[config.mk]
export PLATFORM = ihp-sg13g2
export DESIGN_NAME = conv_encoder_puncturer
export DESIGN_NICKNAME = d
export VERILOG_FILES = /design/src/rtl/conv_enc_pkg.sv /design/src/rtl/conv_enc_core.sv /design/src/rtl/conv_encoder_puncturer.sv
export SDC_FILE = /design/constraint.sdc
export NUM_CORES = 1
export LEC_CHECK = 0
export BUFFER_PORTS_ARGS = -buffer_cell sg13g2_buf_2
export CAP_MARGIN = 20
export CORE_AREA = 24 24 87 90
export DETAILED_ROUTE_END_ITERATION = 10
export DIE_AREA = 0 0 111 114
export HOLD_SLACK_MARGIN = 0.1
export PLACE_DENSITY = 0.61
export RECOVER_POWER = 50
export SLEW_MARGIN = 20
export SYNTH_ARGS = -nofsm -noshare
export SYNTH_HDL_FRONTEND = slang
export SYNTH_SLANG_ARGS = --single-unit
[constraint.sdc]
create_clock -name Clock -period 0.8 [get_ports Clock]
set_input_delay 0.04 -clock Clock [delete_from_list [all_inputs] [get_ports Clock]]
set_output_delay 0.04 -clock Clock [all_outputs]
set_load 0.1 [all_outputs]
[src/rtl/conv_enc_pkg.sv]
// Shared constants and puncturing helpers for the K=7 rate-1/2 mother-code encoder.
package conv_enc_pkg;

   localparam int unsigned K       = 7;
   localparam int unsigned STATE_W = K - 1;
   localparam int unsigned RATE_W  = 2;
   localparam int unsigned PHASE_W = 2;

   localparam logic [RATE_W-1:0] RATE_1_2 = 2'b00;
   localparam logic [RATE_W-1:0] RATE_2_3 = 2'b01;
   localparam logic [RATE_W-1:0] RATE_3_4 = 2'b10;

   localparam logic [K-1:0] G0_DEFAULT = 7'b1011011;
   localparam logic [K-1:0] G1_DEFAULT = 7'b1111001;

   // {keepA, keepB} for the given rate and puncturing phase
   function automatic logic [1:0] keep_mask(input logic [RATE_W-1:0] rate,
                                            input logic [PHASE_W-1:0] phase);
      logic [1:0] keep;
      keep = 2'b11;
      case (rate)
         RATE_2_3: keep = (phase == 2'd0) ? 2'b11 : 2'b10;
         RATE_3_4: begin
            case (phase)
               2'd0:    keep = 2'b11;
               2'd1:    keep = 2'b10;
               default: keep = 2'b01;
            endcase
         end
         default:  keep = 2'b11;
      endcase
      return keep;
   endfunction

   // Last phase value before the puncturing pattern wraps
   function automatic logic [PHASE_W-1:0] phase_max(input logic [RATE_W-1:0] rate);
      logic [PHASE_W-1:0] pmax;
      pmax = 2'd0;
      case (rate)
         RATE_2_3: pmax = 2'd1;
         RATE_3_4: pmax = 2'd2;
         default:  pmax = 2'd0;
      endcase
      return pmax;
   endfunction

endpackage

[src/rtl/conv_enc_core.sv]
// Combinational parity generator: coded_c = {A, B} for window {in_bit, state}.
module conv_enc_core
   import conv_enc_pkg::*;
#(
   parameter logic [K-1:0] G0 = G0_DEFAULT,
   parameter logic [K-1:0] G1 = G1_DEFAULT
) (
   input  logic               in_bit,
   input  logic [STATE_W-1:0] state,
   output logic [1:0]         coded_c
);

   logic [K-1:0] window_c;

   assign window_c = {in_bit, state};
   assign coded_c  = {^(window_c & G0), ^(window_c & G1)};

endmodule

[src/rtl/conv_encoder_puncturer.sv]
// K=7 convolutional encoder with 1/2, 2/3, 3/4 puncturing and a two-bit serial output buffer.
// Optional zero-tail insertion with InLast/OutLast when CONV_ENC_TAIL_EN is defined.
module conv_encoder_puncturer
   import conv_enc_pkg::*;
#(
   parameter logic [K-1:0] G0 = G0_DEFAULT,
   parameter logic [K-1:0] G1 = G1_DEFAULT
) (
   input  logic              Clock,
   input  logic              Reset,
   input  logic              FrameStart,
   input  logic [RATE_W-1:0] Rate,
   input  logic              InValid,
   output logic              InReady,
   input  logic              InBit,
`ifdef CONV_ENC_TAIL_EN
   input  logic              InLast,
   output logic              OutLast,
`endif
   output logic              OutValid,
   input  logic              OutReady,
   output logic              OutBit
);

   localparam int unsigned PEND_W = 2;

   logic [STATE_W-1:0] state_q, state_n;
   logic [PHASE_W-1:0] phase_q, phase_n;
   logic [RATE_W-1:0]  rate_q;
   logic [PEND_W-1:0]  pend_q, pend_n;
   logic [1:0]         pend_bits_q, pend_bits_n;
   logic [1:0]         coded_c;
   logic [1:0]         keep_c;
   logic               space_c;
   logic               pop_c;
   logic               enc_go_c;
   logic               enc_bit_c;
   logic               tail_busy_c;

   conv_enc_core #(.G0(G0), .G1(G1)) u_core (
      .in_bit  (enc_bit_c),
      .state   (state_q),
      .coded_c (coded_c)
   );

   // Room for a new pair once the buffer is empty or its last bit leaves this cycle
   assign space_c   = (pend_q == 2'd0) || ((pend_q == 2'd1) && OutReady);
   assign pop_c     = (pend_q != 2'd0) && OutReady;
   assign InReady   = !FrameStart && space_c && !tail_busy_c;
   assign enc_go_c  = !FrameStart && space_c && (tail_busy_c || InValid);
   assign enc_bit_c = tail_busy_c ? 1'b0 : InBit;
   assign keep_c    = keep_mask(rate_q, phase_q);

   always_comb begin
      pend_n      = pend_q;
      pend_bits_n = pend_bits_q;
      state_n     = state_q;
      phase_n     = phase_q;
      if (pop_c) begin
         pend_n      = pend_q - 2'd1;
         pend_bits_n = {1'b0, pend_bits_q[1]};
      end
      // An encode only happens when the buffer drains this cycle, so it overwrites
      if (enc_go_c) begin
         state_n = {enc_bit_c, state_q[STATE_W-1:1]};
         phase_n = (phase_q == phase_max(rate_q)) ? '0 : phase_q + 2'd1;
         case (keep_c)
            2'b11: begin
               pend_n      = 2'd2;
               pend_bits_n = {coded_c[0], coded_c[1]};
            end
            2'b10: begin
               pend_n      = 2'd1;
               pend_bits_n = {1'b0, coded_c[1]};
            end
            default: begin
               pend_n      = 2'd1;
               pend_bits_n = {1'b0, coded_c[0]};
            end
         endcase
      end
   end

   always_ff @(posedge Clock) begin
      if (!Reset) begin
         state_q     <= '0;
         phase_q     <= '0;
         rate_q      <= RATE_1_2;
         pend_q      <= '0;
         pend_bits_q <= '0;
         OutValid    <= 1'b0;
         OutBit      <= 1'b0;
      end else if (FrameStart) begin
         state_q     <= '0;
         phase_q     <= '0;
         rate_q      <= ((Rate == RATE_2_3) || (Rate == RATE_3_4)) ? Rate : RATE_1_2;
         pend_q      <= '0;
         pend_bits_q <= '0;
         OutValid    <= 1'b0;
         OutBit      <= 1'b0;
      end else begin
         state_q     <= state_n;
         phase_q     <= phase_n;
         pend_q      <= pend_n;
         pend_bits_q <= pend_bits_n;
         OutValid    <= (pend_n != 2'd0);
         OutBit      <= pend_bits_n[0];
      end
   end

`ifdef CONV_ENC_TAIL_EN
   localparam int unsigned TAIL_W = 3;
   localparam logic [TAIL_W-1:0] TAIL_LEN = TAIL_W'(STATE_W);

   logic [TAIL_W-1:0] tail_q, tail_n;
   logic [1:0]        last_q, last_n;
   logic              tail_final_c;

   assign tail_busy_c = (tail_q != '0);

   // Last-bit flags travel alongside the pending coded bits
   always_comb begin
      tail_n       = tail_q;
      last_n       = last_q;
      tail_final_c = tail_busy_c && (tail_q == 3'd1);
      if (pop_c) begin
         last_n = {1'b0, last_q[1]};
      end
      if (enc_go_c) begin
         if (tail_busy_c) begin
            tail_n = tail_q - 3'd1;
         end else if (InLast) begin
            tail_n = TAIL_LEN;
         end
         last_n = (keep_c == 2'b11) ? {tail_final_c, 1'b0} : {1'b0, tail_final_c};
      end
   end

   always_ff @(posedge Clock) begin
      if (!Reset || FrameStart) begin
         tail_q  <= '0;
         last_q  <= '0;
         OutLast <= 1'b0;
      end else begin
         tail_q  <= tail_n;
         last_q  <= last_n;
         OutLast <= last_n[0];
      end
   end
`else
   assign tail_busy_c = 1'b0;
`endif

endmodule
* Word level (Yosys, flattened, before mapping)
Index checks and enable logic that the tools add are counted.
** Word-level totals
- Logic and storage cells :: 47
- Input bits :: 8
- Bits in registers :: 15
** Cells by class
- Multiplexer cells :: 13
- Equality and inequality tests :: 9
- Reduce and logical (&&, ||, !) cells :: 15
- Add/sub/neg operators :: 2
- Bitwise logic cells :: 1
** Operators with widths (count)
- $mux W2 :: 8
- $pmux W2 S2 :: 4
- $reduce_xor A7 Y1 :: 2
- $eq A2 B1 Y1 const B :: 4
- $eq A2 B2 Y1 const B :: 4
- $reduce_bool A2 Y1 :: 3
- $logic_and A1 B1 Y1 :: 4
- $logic_not A2 Y1 :: 2
- $add A2 B1 Y2 const B :: 1
- $eq A2 B2 Y1 :: 1
- $logic_or A1 B1 Y1 :: 2
- $reduce_or A2 Y1 :: 1
- $sub A2 B1 Y2 const B :: 1
- $logic_not A1 Y1 :: 1
- $mux W1 :: 1
- $not A1 Y1 :: 1

* Longest topological paths before layout
Gate-level depths: netlist of the first run.
- Word-level depth :: 8
- Depth in mapped cells :: 5

* Cells and area by module
A second synthesis of the first run with hierarchy kept.
** Unflattened totals
- Cells, all modules :: 89
- Area total of the unflattened synthesis :: 1462.4 µm²
** Modules (own cells, without submodules)
- conv_encoder_puncturer :: cells each 84, instances 1, area each 1389.8 µm²
- conv_enc_core :: cells each 5, instances 1, area each 72.6 µm²

* Least setup slack after synthesis of the first run
No wires, ideal clock.
- Path kind :: register to output
- Start :: register pend_q[0]
- End :: output InReady
- Required time :: 760 ps
- Buffers on the path :: 0
- Path slack :: -433 ps
- Cell stages (with the launch flop) :: 3
- Data arrival time :: 1193 ps
- Path through :: dfrbpq_1 -> nor2b_1 -> nor3_1
** On the way
- Longest elaborated chain between the ends :: 4
** Ends and longest elaborated chain
- from (decl) :: line conv_encoder_puncturer.sv:30 : logic [PEND_W-1:0] pend_q, pend_n;
- from (signal assigned) :: line conv_encoder_puncturer.sv:104 : pend_q <= pend_n;
- $eq A2 B1 Y1 :: line conv_encoder_puncturer.sv:47 : assign space_c = (pend_q == 2'd0) || ((pend_q == 2'd1) && OutReady);
- $logic_and A1 B1 Y1 :: line conv_encoder_puncturer.sv:47
- $logic_or A1 B1 Y1 (*) :: line conv_encoder_puncturer.sv:47
- $logic_and A1 B1 Y1 (*) :: line conv_encoder_puncturer.sv:49 : assign InReady = !FrameStart && space_c && !tail_busy_c;
- to (decl) :: line conv_encoder_puncturer.sv:14 : output logic InReady,
Mark *: on every way between the ends. The rest lies on a longest branch, timed or not.

* Final worst setup path of the first run
- Start :: register pend_q[0]
- End :: register pend_bits_q[0]
** On the way
- Longest elaborated chain between the ends :: 6
** Ends and longest elaborated chain
- $eq A2 B1 Y1 :: line conv_encoder_puncturer.sv:47
- $logic_and A1 B1 Y1 :: line conv_encoder_puncturer.sv:47
- $logic_or A1 B1 Y1 :: line conv_encoder_puncturer.sv:47
- $logic_and A1 B1 Y1 (2 in a row) :: line conv_encoder_puncturer.sv:50 : assign enc_go_c = !FrameStart && space_c && (tail_busy_c || InValid);
- $mux W2 / $reduce_bool A2 Y1 (equally long branches)
- to (signal assigned) :: line conv_encoder_puncturer.sv:105 : pend_bits_q <= pend_bits_n;
- to (decl) :: line conv_encoder_puncturer.sv:31 : logic [1:0] pend_bits_q, pend_bits_n;
Parallel ways exist; a longest one is shown, timed or not.
A chain may end at the register's enable or synchronous reset.

==> impl_metrics.csv, run 1 <==
group,metric,value,unit
floorplan,io_pins,11,
min_path,whs_path_depth,4,
floorplan,fp.dieH,114,um
sta,setup_slack,-0.0674,ns
floorplan,initial_core_util,38.8,%
pwr,p_int,0.00123,W
yosys,avgSynthCellArea,16.1,um^2
cts,cts_tree,"built",
placement,place_area,1770,um^2
sta,finalCritPeriodShare,108,%
sta,skew,0.00744,ns
yosys,synthFlopType,"dfrbpq_1",
setup_path,cpPeakStageDelay,0.20,ns
cts,ctsHtreeMaxLevel,2,
floorplan,die_w,111,um
cts,cts-buffers-inserted,5,
grt,grt_usage,3.08,%
floorplan,n_tap_cell,0,
route,vias,699,
yosys,synth_area_leaders,"dfrbpq_1 (50%), nand2_1 (9.3%), a21oi_1 (6.8%), o21ai_1 (5.5%), xnor2_1 (4.9%)",
cells_and_area,final_core_util,52.2,%
pwr,p_leak,124,nW
pwr,power_frac_comb,10.8,%
route,drt-wirelength-per-cell,18.3,um
min_path,hold_class,"primary input to register",
grt,antenna_found_initial,0,
setup_path,r2r_slack,-0.07,ns
sta,hold_viol_final,0,
grt,grt_overflow_total,0,
sta,drv_slew,0,
sta,fin_crit,0.867,ns
sta,worst_slew_pin_slew,0.216,ns
route,drt_wl_total,2600,um
pwr,p_clk_share,19.9,%
cts,clock-sinks,15,
flow_run,maxCapViolations,0,
cells_and_area,fill_cells,216,
cells_and_area,drive_above_1_share,25.4,%
sta,rsz0062_at_grt,"yes",
pwr,pwr-share-seq,69.3,%
setup_path,arrival,0.93,ns
route,drt-initial-drc-count,30,
setup_path,reg2regPathDepth,5,
sta,tns,-0.310,ns
grt,first_global_vias,729,
setup_path,worst_ep_required_time,0.86,ns
cells_and_area,syn2layout_area_growth,34.4,%
yosys,synth_top_area_cell,"dfrbpq_1",
grt,grt_pass1_wl,4200,um
placement,gp_congestion,0.479,
floorplan,rows,16,
route,drcViolationCount,0,
setup_path,end_kind,"register",
yosys,syn-cell-area,1480,um^2
pwr,cellPowerDensity,750,nW/um^2
yosys,netlist-cell-type-count,23,
route,ant_nets,0,
cells_and_area,antenna_cells,0,
setup_path,crit_chain,"buf_2 -> o21ai_1 -> mux2_1 -> o21ai_1 -> a21oi_1",
placement,pre_cts_ws,-0.0494,ns
setup_path,slowest_stage,"mux2_1",
setup_path,crit_fanout,3,
pwr,switching_share,17.6,%
route,via_per_inst,4.92,
setup_path,worst-setup-path-type,"register to register",
cts,clock_latency,0.18,ns
floorplan,die-area,12700,um^2
placement,hpwl,1860,um
yosys,netlist_instances,92,
cts,clk_path_buf_depth,2,
yosys,synth_top_area_share,49.8,%
sta,setup-violations-final,13,
grt,grt_max_degree,8,
run_status,outcome,"finished with violations",
route,firstDrtPassIters,3,
cells_and_area,layout_commonest_cell,"buf_2",
sta,slew_headroom,91.4,%
sta,max_freq,1.15,GHz
placement,portBuffers,10,
yosys,synth.ff_latch_count,15,
cells_and_area,final_cell_area,1980,um^2
cells_and_area,nNetsFinal,151,
setup_path,start_kind,"register",
cts,cts-root-buf,"buf_2",
sta,fanout_violations,0,
yosys,yosysSeqAreaShare,49.8,%
cells_and_area,final_cell_mix,"buf_2 (18), nand2_1 (16), tiehi (15)",
pwr,p_sw,0.000262,W
setup_path,path_common_cell,"o21ai_1",
run_status,violations,"negative setup slack",
floorplan,core,3800,um^2
pwr,vdd_drop_max,4.45,mV
yosys,synth_warnings,1,
cts,clk_pin_slew,0.05,ns
==> Yosys cell counts, types with 3 or more instances <==
library cell,count
a21oi_1,11
nand2_1,19
o21ai_1,9
nor2b_1,4
nand4_1,3
dfrbpq_1,15
xnor2_1,5
nor2_1,4
inv_1,4
==> path summary, 6_finish.rpt <==
kind / endpoint / start
max: pend_bits_q[0] / pend_q[0]
min: OutValid / FrameStart
max reg2reg: pend_bits_q[0] / pend_q[0]
min reg2reg: state_q[1] / state_q[2]
==> state kept, by name, indices dropped and copies added, names as in the netlist <==
signal / cells
rate_q: 2
pend_bits_q: 2
state_q: 6
pend_q: 2
phase_q: 2
OutValid: 1
==> power by group through the flow <==
stage	logic (W)	registers (W)	clock network, W
finish	0.000161	0.00103	0.000297
global route	0.000175	0.00103	0.000351
floorplan	0.0000742	0.00106	0
CTS	0.000151	0.00103	0.000309
global placement	0.000126	0.00104	0
detailed placement	0.000126	0.00104	0
==> critical path, delay by kind of cell, from the launching register on <==
family                 cells  cell delay (ns)
AOI/OAI and AO/OA          3             0.28
buffers and inverters      1             0.08
DFF                        1             0.18
muxes                      1             0.20
==> area by class of cell <==
cell class / count / area (um^2) / area share [%]
Inverter: 5 / 34.5 / 1.74
Timing Repair Buffer: 32 / 348 / 17.6
Clock inverter: 1 / 5.44 / 0.274
Sequential cell: 15 / 740 / 37.3
Tie cell: 15 / 109 / 5.48
Multi-Input combinational cell: 69 / 702 / 35.4
Clock buffer: 5 / 45.4 / 2.29
==> stage by stage <==
stage / total power, W / hold slack [ns] / cells
CTS: 0.00149 / 0.109 / 141
detailed placement: 0.00117 / 0.217 / 129
finish: 0.00149 / 0.130 / 142
floorplan: 0.00113 / 0.127 / 106
global placement: 0.00117 / 0.217 / 129
global route: 0.00155 / 0.131 / 142
==> per-layer routing <==
metal	wire [um]	track usage (%)	up-vias
Metal2	1570	8.37	280
Metal1	-	-	411
Metal3	986	4.49	8
Metal4	40	0	0
Metal5	0	0	-
==> what timing repair did <==
item	CTS	global route
hold buffers	4	0
setup endpoints to repair	12	13
pin swaps	7	6
endpoints found under the hold margin	5	0
gates resized for setup	7	8
setup buffers	2	2
==> cells by family after synthesis <==
group / synth area share [%]
AO/OA/AOI/OAI: 14.0
XOR/XNOR: 6.88
buffers and inverters: 4.79
flip-flops: 49.8
multiplexers: 2.46
other: 0.491
AND/OR/NAND/NOR: 21.6
(Power assumes the default switching activity.)
==> run 2: changes to the inputs <==
--- a/config.mk
+++ b/config.mk
@@ -5,7 +5,7 @@
 export SDC_FILE = /design/constraint.sdc
 export NUM_CORES = 1
 export LEC_CHECK = 0
-export BUFFER_PORTS_ARGS = -buffer_cell sg13g2_buf_2
+export BUFFER_PORTS_ARGS = -buffer_cell sg13g2_buf_4
 export CAP_MARGIN = 20
 export CORE_AREA = 24 24 87 90
 export DETAILED_ROUTE_END_ITERATION = 10
==> run 2 against run 1 <==
- the flow still finishes with violations (negative setup slack)
- sequential share of layout area down 3.0 points
- setup slack better by 0.0080 ns
- critical endpoint is now pend_bits_q[1]
- routed wire length up 6.5%
- sequential power about the same
- utilization up 4.9 points
- critical path depth up 2
- highest routed layer unchanged
==> impl_metrics.csv, run 2 (synthesis gave the netlist of run 1 again) <==
group,metric,value,unit
run_status,outcome,"finished with violations",
run_status,violations,"negative setup slack",
sta,setup_slack,-0.0593,ns
sta,drv_slew,0,
floorplan,rows,16,
route,via_per_inst,5.12,
route,ant_nets,0,
setup_path,crit_buf_inv,4,
setup_path,end_kind,"register",
setup_path,cp.depth,7,
cells_and_area,fill_cells,220,
pwr,p_sw,0.000268,W
route,drt-wirelength-per-cell,18.9,um
pwr,power,0.00151,W
grt,grt_overflow_total,0,
cells_and_area,final_cell_area,2170,um^2
min_path,hold_start,"FrameStart",
sta,rsz0062_at_grt,"yes",
cts,clock_latency,0.18,ns
floorplan,core,3800,um^2
setup_path,arrival,0.91,ns
cells_and_area,drive_above_1_share,34.9,%
placement,place_area,1820,um^2
cells_and_area,syn2layout_area_growth,47.1,%
setup_path,crit_chain,"inv_4 -> buf_1 -> nand4_1 -> buf_4 -> buf_16 -> nand4_1 -> o21ai_1",
min_path,whs_path_depth,4,
setup_path,crit_fanout,8,
cells_and_area,nNetsFinal,155,
sta,max_freq,1.16,GHz
cells_and_area,multi_input_area,766,um^2
grt,grt_pass1_wl,4450,um
floorplan,n_tap_cell,0,
floorplan,die-area,12700,um^2
cts,ctsHtreeMaxLevel,2,
cts,clock-sinks,15,
route,drt-initial-drc-count,37,
setup_path,cpPeakStageDelay,0.22,ns
cts,cts-buffers-inserted,5,
setup_path,start_kind,"register",
pwr,p_int,0.00124,W
sta,slew_headroom,91.3,%
route,drt_wl_total,2770,um
setup_path,reg2regPathDepth,7,
sta,finalCritPeriodShare,107,%
pwr,power_frac_comb,12.1,%
cts,clk_path_buf_depth,2,
route,drcViolationCount,0,
cells_and_area,seqCellArea,744,um^2
pwr,vdd_drop_max,2.51,mV
cells_and_area,final_cell_mix,"tiehi (15), buf_1 (15), nand2_2 (12)",
sta,holdWs,0.123,ns
pwr,cellPowerDensity,696,nW/um^2
grt,first_global_vias,790,
floorplan,fp.dieH,114,um
floorplan,initial_core_util,38.8,%
setup_path,worst-setup-path-type,"register to register",
grt,grt_max_degree,9,
sta,fin_crit,0.859,ns
sta,setup-violations-final,12,
setup_path,cp-startpoint,"pend_q[1]",
sta,fanout_violations,0,
sta,hold_viol_final,0,
setup_path,worst_ep_required_time,0.85,ns
cts,cts-root-buf,"buf_2",
flow_run,maxCapViolations,0,
pwr,p_leak,112,nW
placement,hpwl,1920,um
placement,gp_congestion,0.480,
route,vias,747,
cells_and_area,largest_reg_flops,6,
pwr,p_clk_share,19.5,%
pwr,switching_share,17.7,%
grt,antenna_found_initial,0,
setup_path,path_common_cell,"nand4_1",
floorplan,io_pins,11,
min_path,hold_class,"primary input to register",
cts,clk_pin_slew,0.05,ns
placement,portBuffers,10,
grt,grt_usage,3.32,%
setup_path,r2r_start,"pend_q[1]",
cts,cts_tree,"built",
cells_and_area,top_register,"state_q",
pwr,pwr-share-seq,68.4,%
sta,worst_slew_pin_slew,0.217,ns
setup_path,critical-path-top-delay-family,"buffers and inverters",
cells_and_area,antenna_cells,0,
cells_and_area,final_core_util,57.1,%
floorplan,die_w,111,um
sta,skew,0.00502,ns
setup_path,slowest_stage,"dfrbpq_2",
route,firstDrtPassIters,4,
[run 2: layout make-up]
type	instances	area share, %
Clock buffer	5	2.09
Clock inverter	1	0.251
Inverter	5	1.75
Multi-Input combinational cell	69	35.3
Sequential cell	15	34.3
Tie cell	15	5.01
Timing Repair Buffer	36	21.4
[run 2: metal layers]
layer | share of wire (%) | global-route usage [%] | vias up | wire [um]
Metal5 | 0 | 0 | - | 0
Metal4 | 2.1 | 0 | 0 | 57
Metal3 | 40 | 4.94 | 11 | 1110
Metal2 | 58 | 8.87 | 319 | 1600
Metal1 | - | - | 417 | -
[run 2: path summary, 6_finish.rpt]
| check | to | slack, ns |
|---|---|---|
| max | pend_bits_q[1] | -0.06 |
| min reg2reg | state_q[1] | 0.31 |
| min | rate_q[0] | 0.12 |
| max reg2reg | pend_bits_q[1] | -0.06 |
[run 2: what timing repair did]
item	in CTS	in global routing
pin swaps	6	8
hold buffers	5	0
endpoints found under the hold margin	5	0
resized for setup	14	20
gates cloned	0	0
setup buffers	3	3
setup endpoints to repair	12	14
[run 2: tightest hold or removal path, cell delays in order]
cell and delay [ns]:
buf_4 0.08, inv_4 0.04, a22oi_1 0.08, nor2b_1 0.04
[run 2: per-stage QoR]
stage	std cells	setup WS, ns	setup TNS [ns]
floorplan	106	-0.00355	-0.00355
global placement	129	-0.0269	-0.0419
detailed placement	129	-0.0405	-0.241
CTS	143	-0.0537	-0.382
global route	146	-0.125	-1.13
finish	146	-0.0593	-0.273
[run 2: power groups by stage]
| stage | Combinational [W] | Clock, W | Sequential [W] |
|---|---|---|---|
| 2_1_floorplan | 0.0000742 | 0 | 0.00106 |
| 3_3_place_gp | 0.000137 | 0 | 0.00105 |
| 3_5_place_dp | 0.000137 | 0 | 0.00105 |
| 4_1_cts | 0.000166 | 0.000313 | 0.00103 |
| 5_1_grt | 0.000197 | 0.000349 | 0.00103 |
| 6_report | 0.000182 | 0.000295 | 0.00103 |
==> run 3: changes to the inputs <==
--- a/config.mk
+++ b/config.mk
@@ -13,6 +13,7 @@
 export HOLD_SLACK_MARGIN = 0.1
 export PLACE_DENSITY = 0.61
 export RECOVER_POWER = 50
+export SKIP_LAST_GASP = 1
 export SLEW_MARGIN = 20
 export SYNTH_ARGS = -nofsm -noshare
 export SYNTH_HDL_FRONTEND = slang
==> run 3 against run 2 <==
- the run still ends with negative setup slack unresolved
- largest cell class unchanged
- critical path type unchanged
- critical path depth unchanged
- first-iteration DRC count increased by 5.4%
- final cell count unchanged
- global-route usage about the same
==> impl_metrics.csv, run 3 (synthesis gave the netlist of run 1 again) <==
group,metric,value,unit
cts,clock-sinks,15,
floorplan,die-area,12700,um^2
grt,grt_overflow_total,0,
cells_and_area,drive_above_1_share,34.2,%
sta,max_freq,1.16,GHz
setup_path,worst-setup-path-type,"register to register",
route,drt_wl_total,2740,um
route,drt-wirelength-per-cell,18.8,um
min_path,whs_path_depth,4,
cells_and_area,largest_reg_flops,6,
route,detail_route.wirelength.metal2,1590,um
cells_and_area,nNetsFinal,155,
cts,clock_latency,0.18,ns
route,firstDrtPassIters,4,
setup_path,worst_ep_required_time,0.84,ns
cells_and_area,top_register,"state_q",
run_status,violations,"negative setup slack",
cts,clk_pin_slew,0.05,ns
run_status,outcome,"finished with violations",
cts,ctsHtreeMaxLevel,2,
setup_path,reg2regPathDepth,7,
cells_and_area,syn2layout_area_growth,46.7,%
cts,cts_tree,"built",
sta,rsz0062_at_grt,"yes",
pwr,vdd_drop_max,2.51,mV
route,ant_nets,0,
sta,hold_viol_final,0,
cells_and_area,final_cell_mix,"tiehi (15), buf_1 (15), nand2_2 (12)",
floorplan,die_w,111,um
setup_path,crit_fanout,8,
sta,setup-violations-final,12,
floorplan,io_pins,11,
floorplan,core,3800,um^2
sta,worst_slew_pin_slew,0.215,ns
sta,slew_headroom,91.4,%
cells_and_area,final_cell_area,2170,um^2
sta,tns,-0.270,ns
floorplan,fp.dieH,114,um
sta,setup_slack,-0.0622,ns
setup_path,r2r_start,"pend_q[1]",
placement,hpwl,1920,um
sta,skew,0.00475,ns
placement,gp_congestion,0.480,
setup_path,end_kind,"register",
floorplan,initial_core_util,38.8,%
sta,fanout_violations,0,
setup_path,start_kind,"register",
pwr,p_leak,114,nW
sta,finalCritPeriodShare,108,%
flow_run,maxCapViolations,0,
min_path,worst_hold_path.endpoint,"rate_q[1]",
min_path,hold_class,"primary input to register",
cells_and_area,final_core_util,57.0,%
grt,antenna_found_initial,0,
route,wl_metal3,1080,um
route,wl_metal4,73,um
grt,first_global_vias,764,
route,drt-initial-drc-count,39,
pwr,cellPowerDensity,697,nW/um^2
cts,cts-root-buf,"buf_2",
cts,clk_path_buf_depth,2,
setup_path,r2r_end,"pend_bits_q[1]",
grt,grt_usage,3.31,%
pwr,power,0.00151,W
cts,cts-buffers-inserted,5,
floorplan,rows,16,
placement,portBuffers,10,
sta,holdWs,0.125,ns
route,drcViolationCount,0,
setup_path,arrival,0.91,ns
floorplan,n_tap_cell,0,
placement,place_area,1820,um^2
min_path,hold_start,"FrameStart",
sta,fin_crit,0.862,ns
sta,drv_slew,0,
grt,grt_pass1_wl,4420,um
grt,grt_max_degree,9,
route,via_per_inst,5.02,
cells_and_area,antenna_cells,0,
route,vias,733,
setup_path,r2r_slack,-0.06,ns
-- run 3: how the worst max path moves through the flow --
stage	slack [ns]	start	depth (start not counted)	end
finish	-0.06	pend_q[1]	7	pend_bits_q[1]
global route	-0.13	pend_q[0]	4	phase_q[1]
CTS	-0.05	pend_q[0]	4	phase_q[1]
detailed placement	-0.04	pend_q[0]	5	pend_bits_q[0]
global placement	-0.03	pend_q[0]	5	pend_bits_q[0]
floorplan	-0.004	pend_q[0]	2	InReady
-- run 3: area by class of cell --
type	count	area (um^2)
Clock buffer	5	45.4
Clock inverter	1	5.44
Fill cell	216	1640
Inverter	5	38.1
Multi-Input combinational cell	69	760
Sequential cell	15	744
Tie cell	15	109
Timing Repair Buffer	36	464
-- run 3: worst max-delay path, stage by stage (launching register included) --
cell      delay, ns
dfrbpq_2       0.22
inv_4          0.03
buf_1          0.07
nand4_1        0.05
buf_4          0.12
buf_16         0.08
nand4_1        0.09
o21ai_1        0.07
-- run 3: what timing repair did --
| action | in CTS | in global routing |
|---|---|---|
| endpoints found under the setup margin | 12 | 14 |
| hold buffers | 5 | 0 |
| hold endpoints to repair | 5 | 0 |
| setup buffers | 3 | 3 |
| pin swaps | 6 | 8 |
| gates resized for setup | 8 | 25 |
-- run 3: power breakdown --
group / switching [W] / internal [W] / total (W)
clock: 0.000168 / 0.000127 / 0.000295
combinational: 0.0000923 / 0.0000888 / 0.000181
sequential: 0.00000626 / 0.00103 / 0.00103
-- run 3: per-layer routing --
metal,share of wire [%],track usage (%),up-vias
Metal3,39,4.83,10
Metal5,0,0,-
Metal2,58,8.99,305
Metal4,2.7,0,0
Metal1,-,-,418
-- run 3: stage by stage --
stage	setup slack, ns	cells
finish	-0.0622	146
global route	-0.125	146
CTS	-0.0537	143
detailed placement	-0.0405	129
global placement	-0.0269	129
floorplan	-0.00355	106
